--- src/rtl/pkt_ram_trailer.sv ---
// Store-and-forward packet buffer: captures one payload into block RAM, appends
// generated trailer words, then replays the whole frame on a backpressured stream.
module pkt_ram_trailer #(
   parameter int DATA_WIDTH   = 8,
   parameter int DEPTH        = 24,
   parameter int TRAILER_LEN  = 4,
   parameter int TRAILER_BASE = 1,
   parameter int TRAILER_STEP = 1
) (
   input  logic                         clk,
   input  logic                         rst,
   input  logic [DATA_WIDTH-1:0]        s_data,
   input  logic                         s_valid,
   input  logic                         s_last,
   output logic                         s_ready,
   output logic [DATA_WIDTH-1:0]        m_data,
   output logic                         m_valid,
   output logic                         m_last,
   input  logic                         m_ready,
   output logic [$clog2(DEPTH+1)-1:0]   pkt_len,
   output logic                         truncated
);

   localparam int AW          = (DEPTH > 1) ? $clog2(DEPTH) : 1;
   localparam int LW          = $clog2(DEPTH + 1);
   localparam int TW          = (TRAILER_LEN > 1) ? $clog2(TRAILER_LEN) : 1;
   localparam int MAX_PAYLOAD = DEPTH - TRAILER_LEN;

   typedef enum logic [1:0] {RECV, TRAILER, SEND} state_t;

   state_t                state, state_nxt;
   logic [AW-1:0]         wr_addr;
   logic [TW-1:0]         tr_idx;
   logic [DATA_WIDTH-1:0] tr_word;
   logic [LW-1:0]         rd_cnt;
   logic [DATA_WIDTH-1:0] mem [DEPTH];
   logic [DATA_WIDTH-1:0] rd_q;
   logic                  rd_pend, rd_pend_last;
   logic [DATA_WIDTH-1:0] sk_data;
   logic                  sk_valid, sk_last;

   logic                  in_xfer, out_xfer, wr_at_max, forced_last, payload_end;
   logic                  tr_done, frame_done, issue, is_last_rd, we;
   logic [LW-1:0]         wr_len;
   logic [1:0]            occ;
   logic [DATA_WIDTH-1:0] wdata;

   assign s_ready     = (state == RECV) & ~rst;
   assign in_xfer     = s_valid & s_ready;
   assign out_xfer    = m_valid & m_ready;
   assign wr_at_max   = (wr_addr == AW'(MAX_PAYLOAD - 1));
   assign forced_last = in_xfer & ~s_last & wr_at_max;
   assign payload_end = in_xfer & (s_last | wr_at_max);
   assign tr_done     = (state == TRAILER) & (tr_idx == TW'(TRAILER_LEN - 1));
   assign frame_done  = out_xfer & m_last;
   assign wr_len      = LW'(wr_addr) + LW'(1);

   // Words held downstream of the RAM (output reg, skid reg, read in flight)
   // after this cycle's output transfer; a new read may issue only if one slot is free.
   assign occ         = 2'(m_valid) + 2'(sk_valid) + 2'(rd_pend) - 2'(out_xfer);
   assign issue       = (state == SEND) && (rd_cnt < pkt_len) && (occ <= 2'd1);
   assign is_last_rd  = (rd_cnt == pkt_len - LW'(1));

   assign we          = in_xfer | (state == TRAILER);
   assign wdata       = (state == TRAILER) ? tr_word : s_data;

   always_comb begin
      state_nxt = state;
      unique case (state)
         RECV:    if (payload_end) state_nxt = (TRAILER_LEN == 0) ? SEND : TRAILER;
         TRAILER: if (tr_done)     state_nxt = SEND;
         SEND:    if (frame_done)  state_nxt = RECV;
         default:                  state_nxt = RECV;
      endcase
   end

   // NOTE: every clocked register uses non-blocking assignment so all flops
   // update together from pre-edge values regardless of process order.
   always_ff @(posedge clk or posedge rst) begin
      if (rst) state <= RECV;
      else     state <= state_nxt;
   end

   // NOTE: the RAM has no reset so it maps onto block RAM; its contents are
   // only ever read back after being written for the current frame.
   always_ff @(posedge clk) begin
      if (we) mem[wr_addr] <= wdata;
      rd_q <= mem[rd_cnt[AW-1:0]];
   end

   always_ff @(posedge clk or posedge rst) begin
      if (rst) begin
         wr_addr      <= '0;
         tr_idx       <= '0;
         tr_word      <= '0;
         pkt_len      <= '0;
         truncated    <= 1'b0;
         rd_cnt       <= '0;
         rd_pend      <= 1'b0;
         rd_pend_last <= 1'b0;
         sk_data      <= '0;
         sk_valid     <= 1'b0;
         sk_last      <= 1'b0;
         m_data       <= '0;
         m_valid      <= 1'b0;
         m_last       <= 1'b0;
      end else begin
         case (state)
            RECV: begin
               if (in_xfer) begin
                  truncated <= forced_last | (truncated & (wr_addr != '0));
                  if (payload_end) begin
                     tr_word <= DATA_WIDTH'(TRAILER_BASE);
                     tr_idx  <= '0;
                     if (TRAILER_LEN == 0) begin
                        wr_addr <= '0;
                        pkt_len <= wr_len;
                     end else begin
                        wr_addr <= wr_addr + AW'(1);
                     end
                  end else begin
                     wr_addr <= wr_addr + AW'(1);
                  end
               end
            end
            TRAILER: begin
               tr_word <= tr_word + DATA_WIDTH'(TRAILER_STEP);
               tr_idx  <= tr_idx + TW'(1);
               if (tr_done) begin
                  wr_addr <= '0;
                  pkt_len <= wr_len;
               end else begin
                  wr_addr <= wr_addr + AW'(1);
               end
            end
            default: ;
         endcase

         if (frame_done)  rd_cnt <= '0;
         else if (issue)  rd_cnt <= rd_cnt + LW'(1);
         rd_pend      <= issue;
         rd_pend_last <= issue & is_last_rd;

         // Output register refills from the skid first, then from the RAM read;
         // a read landing while the output is stalled parks in the skid.
         if (out_xfer || !m_valid) begin
            if (sk_valid) begin
               m_data   <= sk_data;
               m_valid  <= 1'b1;
               m_last   <= sk_last;
               sk_valid <= rd_pend;
               sk_last  <= rd_pend_last;
               if (rd_pend) sk_data <= rd_q;
            end else begin
               m_valid <= rd_pend;
               m_last  <= rd_pend_last;
               if (rd_pend) m_data <= rd_q;
            end
         end else if (rd_pend) begin
            sk_data  <= rd_q;
            sk_valid <= 1'b1;
            sk_last  <= rd_pend_last;
         end
      end
   end

endmodule
--- config.mk ---
export PLATFORM = ihp-sg13g2
export DESIGN_NAME = pkt_ram_trailer
export DESIGN_NICKNAME = d
export VERILOG_FILES = /design/src/rtl/pkt_ram_trailer.sv
export SDC_FILE = /design/constraint.sdc
export NUM_CORES = 1
export LEC_CHECK = 0
export BUFFER_PORTS_ARGS = -buffer_cell sg13g2_buf_2
export CORE_UTILIZATION = 55
export CTS_CLUSTER_SIZE = 7
export DETAILED_ROUTE_END_ITERATION = 12
export GPL_TIMING_DRIVEN = 0
export HOLD_SLACK_MARGIN = 0.08
export PLACE_DENSITY = 0.75
export SLEW_MARGIN = 20
export SYNTH_ARGS = -nofsm -noshare
export SYNTH_HDL_FRONTEND = slang
export SYNTH_SLANG_ARGS = --single-unit
--- constraint.sdc ---
create_clock -name clk -period 1.55 [get_ports clk]
set_input_delay 0.155 -clock clk [delete_from_list [all_inputs] [get_ports clk]]
set_output_delay 0.155 -clock clk [all_outputs]
set_load 0.02 [all_outputs]
; ---- Yosys cells after proc, flatten, opt, wreduce, memory -nomap -nowiden
; Memories as Yosys holds them, arrays and structs flattened. A register that Yosys moved wholly into a read port is not among the register bits.
; Index checks and enable logic that the tools add are counted.
[totals]
ramBits = 192
regBits = 50
memories = 1
elab_cells = 99
inputBits = 13
out_inout_bits = 17
[mem_list]
columns = memory, words, width, read_ports, rd_clocked_by_memory_dff, write_ports, line
row1 = mem, 24, 8, 1, 1, 1, 36  ; logic [DATA_WIDTH-1:0] mem [DEPTH];
[op_classes]
n_mux = 31
add_sub_neg = 8
n_reduce_logical = 17
n_bitwise = 15
eq_ne = 10
n_lt_le_gt_ge = 2
[ops]
columns = op, n
row1 = 8-bit two-way mux, 8
row2 = 5-bit two-way mux, 4
row3 = 8-bit case mux with 2 select lines, 1
row4 = 5-bit by 1-bit adder with 5-bit output (second input constant), 2
row5 = 1-bit AND, 10
row6 = 1-bit two-way mux, 10
row7 = 2-bit two-way mux, 5
row8 = 2-bit != test (second input constant), 5
row9 = 5-bit case mux with 2 select lines, 1
row10 = 2-bit AND reduction, 5
row11 = 8-bit by 1-bit adder with 8-bit output (second input constant), 1
row12 = 2-bit nonzero test, 4
row13 = 2-bit case mux with 3 select lines, 1
row14 = 3-bit AND reduction, 2
row15 = 5-bit == test, 1
row16 = 5-bit == test (second input constant), 1
row17 = 5-bit less-than comparator, 1
row18 = 5-bit nonzero test, 1
row19 = 5-bit by 1-bit subtractor with 5-bit output (second input constant), 1
row20 = 2-bit == test (second input constant), 2
row21 = 2-bit case mux with 2 select lines, 1
row22 = 1-bit bitwise OR, 3
row23 = 1-bit by 1-bit adder with 2-bit output, 1
row24 = 2-bit by 1-bit adder with 2-bit output, 1
row25 = 9 further kinds, 11

; ---- Logic depth before layout (Yosys ltp)
; Gate-level depths: netlist (run 1).
[depth]
ltp_word = 7
ltp_mapped = 8
depth_no_buf = 5

; ---- Worst setup path after synthesis (run 1)
; Ideal clock, no wire load.
[synth_path]
kind = register to register
start = register pkt_len[0]
end = register rd_cnt[3]
path_slack_ps = 403
t_required_ps = 1428
path_buffers = 1
synth_period_minus_slack_ps = 1147
arrival_ps = 1025
stages_incl_launch_ff = 7
setup_time_ps = 122
path_cell_list = dfrbpq_1 > nor2b_1 > a21oi_1 > a221oi_1 > buf_2 > and4_1 > mux2_1
[synth_between]
elab_chain_len = 4
[synth_lines]
columns = item, line
row1 = "start, declared", 20  ; output logic [$clog2(DEPTH+1)-1:0] pkt_len,
row2 = "start signal, assigned", 117  ; pkt_len <= wr_len;
row3 = "start signal, assigned", 131  ; pkt_len <= wr_len;
row4 = 5-bit less-than comparator, 61  ; assign issue = (state == SEND) && (rd_cnt < pkt_len) && (occ <= 2'd1);
row5 = 1-bit logical AND (2 in a row), 61
row6 = 2-bit nonzero test (no source line), -
row7 = "end signal, assigned", 140  ; else if (issue) rd_cnt <= rd_cnt + LW'(1);
row8 = "end, declared", 35  ; logic [LW-1:0] rd_cnt;
; Every way passes these cells.
; A chain may end at the register's enable or synchronous reset.

; ---- Worst setup path after layout (run 1)
[layout_path]
start = register wr_addr[3]
end = memory mem[1][0]
[layout_lines]
columns = item, line
row1 = "start, declared", 32  ; logic [AW-1:0] wr_addr;
row2 = "start signal, assigned", 119  ; wr_addr <= wr_addr + AW'(1);
row3 = "start signal, assigned", 122  ; wr_addr <= wr_addr + AW'(1);
row4 = "start signal, assigned", 133  ; wr_addr <= wr_addr + AW'(1);
row5 = "end, declared", 36
; Straight into the memory's write port.

==> flow_summary.json, run 1 <==
{
  "outcome": "complete, no violations",
  "final_cells": 1496,
  "port-buffer-count": 29,
  "die_w_um": 234,
  "fillers": 1697,
  "cts_root_buf": "buf_8",
  "clk_path_buf_depth": 3,
  "fin_skew_ns": 0.0114,
  "io_pins": 30,
  "drv_fanout": 0,
  "worst_slew_pin_slew_ns": 0.385,
  "critPathLaunchType": "flip-flop",
  "syn-mean-instance-area_um2": 19.9,
  "holdPathEnd": "mem[5][2]",
  "hold_viol": 0,
  "period_share": 0.969,
  "vias": 9574,
  "synthDistinctLibCells": 40,
  "synthTopCellsByCount": "250 x dfrbpq_1, 124 x nor2_1, 123 x a21oi_1",
  "ys.flop_type": "dfrbpq_1",
  "drt-vias-per-instance": 6.40,
  "fin_util": 0.694,
  "dp_hpwl_mm": 36.1,
  "yosys_warnings": 1,
  "clock_latency_ns": 0.31,
  "syn_inst": 1091,
  "place_congestion": 0.455,
  "diodes": 0,
  "power_density_nw_per_um2": 945,
  "drive_gt1_frac": 0.184,
  "coreArea_um2": 39000,
  "drt_wl_total_mm": 49.1,
  "ys_seq_elements": 250,
  "htree_levels": 3,
  "r2r_start": "wr_addr[3]",
  "whs_path_depth": 4,
  "yosysMostFrequentCell": "dfrbpq_1",
  "register_area_um2": 12200,
  "ant_nets": 0,
  "die_area_um2": 54600,
  "hold_class": "in -> reg",
  "clkSinkCount": 250,
  "cts_tree": "built",
  "drt_iter0_markers": 731,
  "critical_path.max_fanout": 8,
  "nets": 1506,
  "cp.required_ns": 1.72,
  "taps": 0,
  "antenna_found_initial": 0,
  "path_clk_slew_ns": 0.03,
  "ff2ff_path_depth": 9,
  "setup_violations": 0,
  "max_slew_margin": 0.846,
  "p_leak_nw": 958,
  "drv_cap": 0,
  "grt_pass1_wl_mm": 71.9,
  "ir_drop_mv": 13.4,
  "cts-buffers-inserted": 45,
  "ys_seq_area_frac": 0.564,
  "routedWlPerCell_um": 32.8,
  "initial_core_util": 0.557,
  "slew_violations": 0,
  "synth_top_area_cell": "dfrbpq_1",
  "dieHeight_um": 234,
  "grt-ovfl-total": 0,
  "crit_type": "reg -> reg",
  "first_global_vias": 9448,
  "critPathCaptureType": "flip-flop",
  "synth_area_leaders": "dfrbpq_1 56%, mux4_1 8.6%, a21oi_1 5.1%",
  "arrival_ns": 1.67,
  "fp-row-count": 52,
  "dp.cells": 1399,
  "finalCriticalPeriod_ns": 1.50,
  "syn_to_final_growth_pct": 24.7,
  "fmax_mhz": 665,
  "drc": 0,
  "multi_input_comb_area_um2": 8250,
  "r2r_end": "mem[1][0]",
  "dr.pass1.iters": 5,
  "grt_start_max_net_pins": 9,
  "synth_top_cell_area_share": 0.564,
  "synth_area_um2": 21700,
  "grtUsageTotal": 0.118,
  "regToRegSetupSlack_ns": 0.05,
  "hp-start": "s_data[2]"
}
layer usage:
metal / up-vias / share of wire / wire length, um / global-route usage
Metal5: - / 0.0020 / 96 / 0.000381
Metal4: 10 / 0.084 / 4110 / 0.0150
Metal3: 440 / 0.43 / 21000 / 0.181
Metal2: 4460 / 0.49 / 23900 / 0.288
Metal1: 4664 / - / - / -
critical path, stage by stage, from the launching register on:
cell      delay [ns]
dfrbpq_1        0.17
buf_4           0.08
buf_1           0.15
nor3_2          0.18
buf_1           0.12
nand3_1         0.08
buf_2           0.14
buf_2           0.12
buf_1           0.18
o21ai_1         0.14
state kept, by name (all words and copies together), names as in the netlist, 2 cells and up:
| name | flops |
|---|---|
| mem | 192 |
| m_data | 8 |
| rd_q | 8 |
| sk_data | 8 |
| tr_word | 8 |
| pkt_len | 5 |
| rd_cnt | 5 |
| wr_addr | 5 |
| state | 2 |
| tr_idx | 2 |
worst max-delay path by stage:
stage	from	end	slack, ns
final	wr_addr[3]	mem[1][0]	0.05
after global routing	wr_addr[3]	mem[2][2]	-0.01
after CTS	rd_cnt[2]	rd_q[2]	0.0008
after detailed placement	rd_cnt[2]	rd_q[6]	-1.05
after global placement	rst	sk_data[2]	-0.08
after floorplan	rst	m_data[0]	0.31
layout make-up:
cell class / count / area share
Inverter: 13 / 0.00288
Buffer: 98 / 0.0459
Multi-Input combinational cell: 726 / 0.305
Clock inverter: 1 / 0.000268
Tie cell: 200 / 0.0537
Timing Repair Buffer: 159 / 0.0646
Sequential cell: 250 / 0.453
Clock buffer: 49 / 0.0749
metrics by stage:
| step | hold slack [ns] | setup TNS, ns | setup slack (ns) | area [um2] | total power, mW |
|---|---|---|---|---|---|
| 2_1_floorplan | 0.262 | 0 | 0.313 | 23100 | 16.7 |
| 3_3_place_gp | 0.272 | -3.52 | -0.0836 | 23400 | 18.2 |
| 3_5_place_dp | 0.276 | -51.01 | -1.05 | 24000 | 18.8 |
| 4_1_cts | 0.172 | 0 | 0.000784 | 26700 | 25.3 |
| 5_1_grt | 0.209 | -0.0273 | -0.0103 | 27100 | 26.5 |
| 6_report | 0.207 | 0 | 0.0473 | 27100 | 25.6 |
cell families (layout without fill, tap and decap cells):
logic type / after synthesis / after routing / share of synthesized area
other: 1 / 200 / 0.000334
xor gates and xnor gates: 12 / 12 / 0.00803
buffers and inverters: 114 / 320 / 0.0567
DFF: 250 / 250 / 0.564
and+or+nand+nor: 363 / 363 / 0.141
muxes: 72 / 72 / 0.105
AOI/OAI and AO/OA: 279 / 279 / 0.124
cell usage in the layout (no fill, tap or decap), types with 4 or more instances in the layout:
| master | n |
|---|---|
| tiehi | 200 |
| nand2b_2 | 6 |
| o21ai_1 | 122 |
| a21oi_1 | 123 |
| mux4_1 | 49 |
| a221oi_1 | 8 |
| nand4_1 | 6 |
| a21oi_2 | 18 |
| buf_1 | 82 |
| buf_2 | 99 |
| xnor2_1 | 6 |
| and3_1 | 5 |
| inv_1 | 11 |
| a21o_1 | 4 |
| nand2b_1 | 19 |
| xor2_1 | 6 |
| and2_1 | 19 |
| nor2b_1 | 11 |
| nor2_2 | 6 |
| buf_8 | 35 |
| nor3_2 | 11 |
| nand3b_1 | 4 |
| buf_16 | 45 |
| dfrbpq_1 | 249 |
| buf_4 | 43 |
| nor2_1 | 124 |
| nor3_1 | 8 |
| nand3_1 | 15 |
| mux2_1 | 22 |
| nand2_1 | 115 |
report_power, final:
part	switching (mW)	total, mW	internal (mW)
Clock	2.01	6.17	4.16
Combinational	3.61	6.85	3.24
Sequential	0.780	12.5	11.8
Total	6.41	25.6	19.2
repair_timing:
item / 4_1_cts / 5_1_grt
hold endpoints to repair: 2 / 0
pin swaps: 23 / 9
gates resized for setup: 78 / 45
hold buffers: 2 / 0
endpoints found under the setup margin: 188 / 168
setup buffers: 32 / 16
Note: power is estimated with default switching activity, not from simulation.
==> inputs of run 2 (changes only) <==
- CORE_ASPECT_RATIO: not set -> 0.7
==> run 2 against run 1 <==
Against the previous run: the flow now finishes with violations (setup timing); sequential power about the same; combinational power increased by 5.0%; fmax decreased by 3.5%; first-iteration DRC count decreased by 10%; routed wire length increased by 4.3%; non-clock buffer count unchanged; utilization increased by 0.84 points; sequential share of layout area about the same; via count decreased by 1.4%; clock skew decreased by 0.0011 ns; final area increased by 0.11%; clock power increased by 0.6%; critical endpoint is now rd_q[2]; highest routed layer unchanged.
==> flow_summary.json, run 2 (same netlist as run 1, synthesis figures left out) <==
{
  "outcome": "finished, violations left",
  "violations": "setup timing",
  "dp_hpwl_mm": 37.8,
  "layout_commonest_cell": "dfrbpq_1",
  "r2r_end": "rd_q[2]",
  "crit_start": "rd_cnt[2]",
  "routedWlPerCell_um": 34.2,
  "path_clk_slew_ns": 0.02,
  "setup_violations": 1,
  "slew_violations": 0,
  "coreArea_um2": 38500,
  "grtUsageTotal": 0.122,
  "drc": 0,
  "finalCriticalPeriod_ns": 1.56,
  "dp.cells": 1400,
  "rsz0062_at_grt": "true",
  "drt-vias-per-instance": 6.31,
  "arrival_ns": 1.71,
  "dr.pass1.iters": 5,
  "r2r_start": "rd_cnt[2]",
  "wl_metal4_mm": 2.14,
  "io_pins": 30,
  "diodes": 0,
  "drt_iter0_markers": 656,
  "fin_util": 0.703,
  "final_cell_area_um2": 27100,
  "fmax_mhz": 642,
  "largest-register": "mem",
  "syn_to_final_growth_pct": 24.8,
  "place_area_um2": 24000,
  "grt-ovfl-total": 0,
  "layout_setup_ws_ns": -0.00732,
  "largest_reg_flops": 192,
  "drt_wl_total_mm": 51.2,
  "fin_skew_ns": 0.0102,
  "nets": 1506,
  "hold_viol": 0,
  "vias": 9443,
  "ff2ff_path_depth": 6,
  "grt_pass1_wl_mm": 74.7,
  "cts_root_buf": "buf_8",
  "cts_tree": "built",
  "critPathCaptureType": "flip-flop",
  "htree_levels": 3,
  "max_slew_margin": 0.819,
  "clock_latency_ns": 0.31,
  "antenna_found_initial": 0,
  "final_cells": 1496,
  "clkSinkCount": 250,
  "grt_start_max_net_pins": 9,
  "worst_slew_pin_slew_ns": 0.454,
  "die_area_um2": 54800,
  "regToRegSetupSlack_ns": -0.007,
  "drv_cap": 0,
  "hold_class": "in -> reg",
  "cts-buffers-inserted": 45,
  "period_share": 1.00,
  "wl_metal2_mm": 23.7,
  "dieHeight_um": 201,
  "drv_fanout": 0,
  "finalSetupTns_ns": -0.00732,
  "critPathLaunchType": "flip-flop",
  "critPathCapture": "rd_q[2]",
  "ir_drop_mv": 20.6,
  "power_density_nw_per_um2": 961,
  "cp.required_ns": 1.71,
  "p_leak_nw": 931,
  "initial_core_util": 0.563,
  "die_w_um": 272,
  "drive_gt1_frac": 0.183,
  "first_global_vias": 9586,
  "taps": 0,
  "final_cell_mix": "248 x dfrbpq_1, 200 x tiehi, 123 x nor2_1, 123 x a21oi_1, 122 x o21ai_1",
  "dp_worst_setup_slack_ns": -1.36,
  "crit_type": "reg -> reg",
  "ant_nets": 0,
  "critical_path.max_fanout": 8,
  "fp-row-count": 43,
  "port-buffer-count": 29,
  "clk_path_buf_depth": 3,
  "top_layer": "Metal5",
  "wl_metal3_mm": 24.9,
  "place_congestion": 0.470
}
-- run 2: repair_timing --
| item | CTS | global route |
|---|---|---|
| endpoints found under the hold margin | 2 | 0 |
| setup buffers | 27 | 18 |
| gates resized for setup | 86 | 46 |
| hold buffers | 2 | 0 |
| pin swaps | 22 | 9 |
| setup endpoints to repair | 169 | 159 |
-- run 2: how the worst min path moves through the flow --
| stage | cells past startpoint | from | to |
|---|---|---|---|
| 2_1_floorplan | 2 | mem[4][0] | mem[4][0] |
| 3_3_place_gp | 2 | mem[16][6] | mem[16][6] |
| 3_5_place_dp | 2 | mem[17][1] | mem[17][1] |
| 4_1_cts | 3 | s_data[4] | mem[5][4] |
| 5_1_grt | 3 | s_data[5] | mem[7][5] |
| 6_report | 3 | s_data[5] | mem[7][5] |
-- run 2: final cells by class --
class / count / area, um2
flip-flops and latches: 250 / 12300
fillers: 1640 / 11500
multi-input cells: 726 / 8250
clock buffers: 49 / 2030
repair buffers: 157 / 1690
tie cells: 200 / 1450
plain buffers: 100 / 1330
inverters: 13 / 78.0
clock inverters: 1 / 7.26
-- run 2: critical path, stage by stage, from the launching register on --
cell      delay (ns)
dfrbpq_2        0.21
buf_2           0.11
buf_2           0.15
buf_8           0.15
mux4_1          0.26
a221oi_1        0.38
o21ai_1         0.14
-- run 2: metrics by stage --
| stage | total power [mW] | hold WS, ns |
|---|---|---|
| 6_report | 26.0 | 0.169 |
| 3_5_place_dp | 18.9 | 0.276 |
| 5_1_grt | 26.8 | 0.146 |
| 2_1_floorplan | 16.7 | 0.262 |
| 3_3_place_gp | 18.3 | 0.271 |
| 4_1_cts | 25.5 | 0.137 |
-- run 2: layer usage --
layer / track usage / up-vias
Metal1: - / 4654
Metal2: 0.268 / 4449
Metal3: 0.220 / 326
Metal4: 0.00231 / 14
Metal5: 0.00241 / -
-- run 2: power breakdown --
| group | switching [mW] | internal [mW] |
|---|---|---|
| Sequential | 0.847 | 11.8 |
| Combinational | 3.80 | 3.39 |
| Clock | 2.05 | 4.16 |
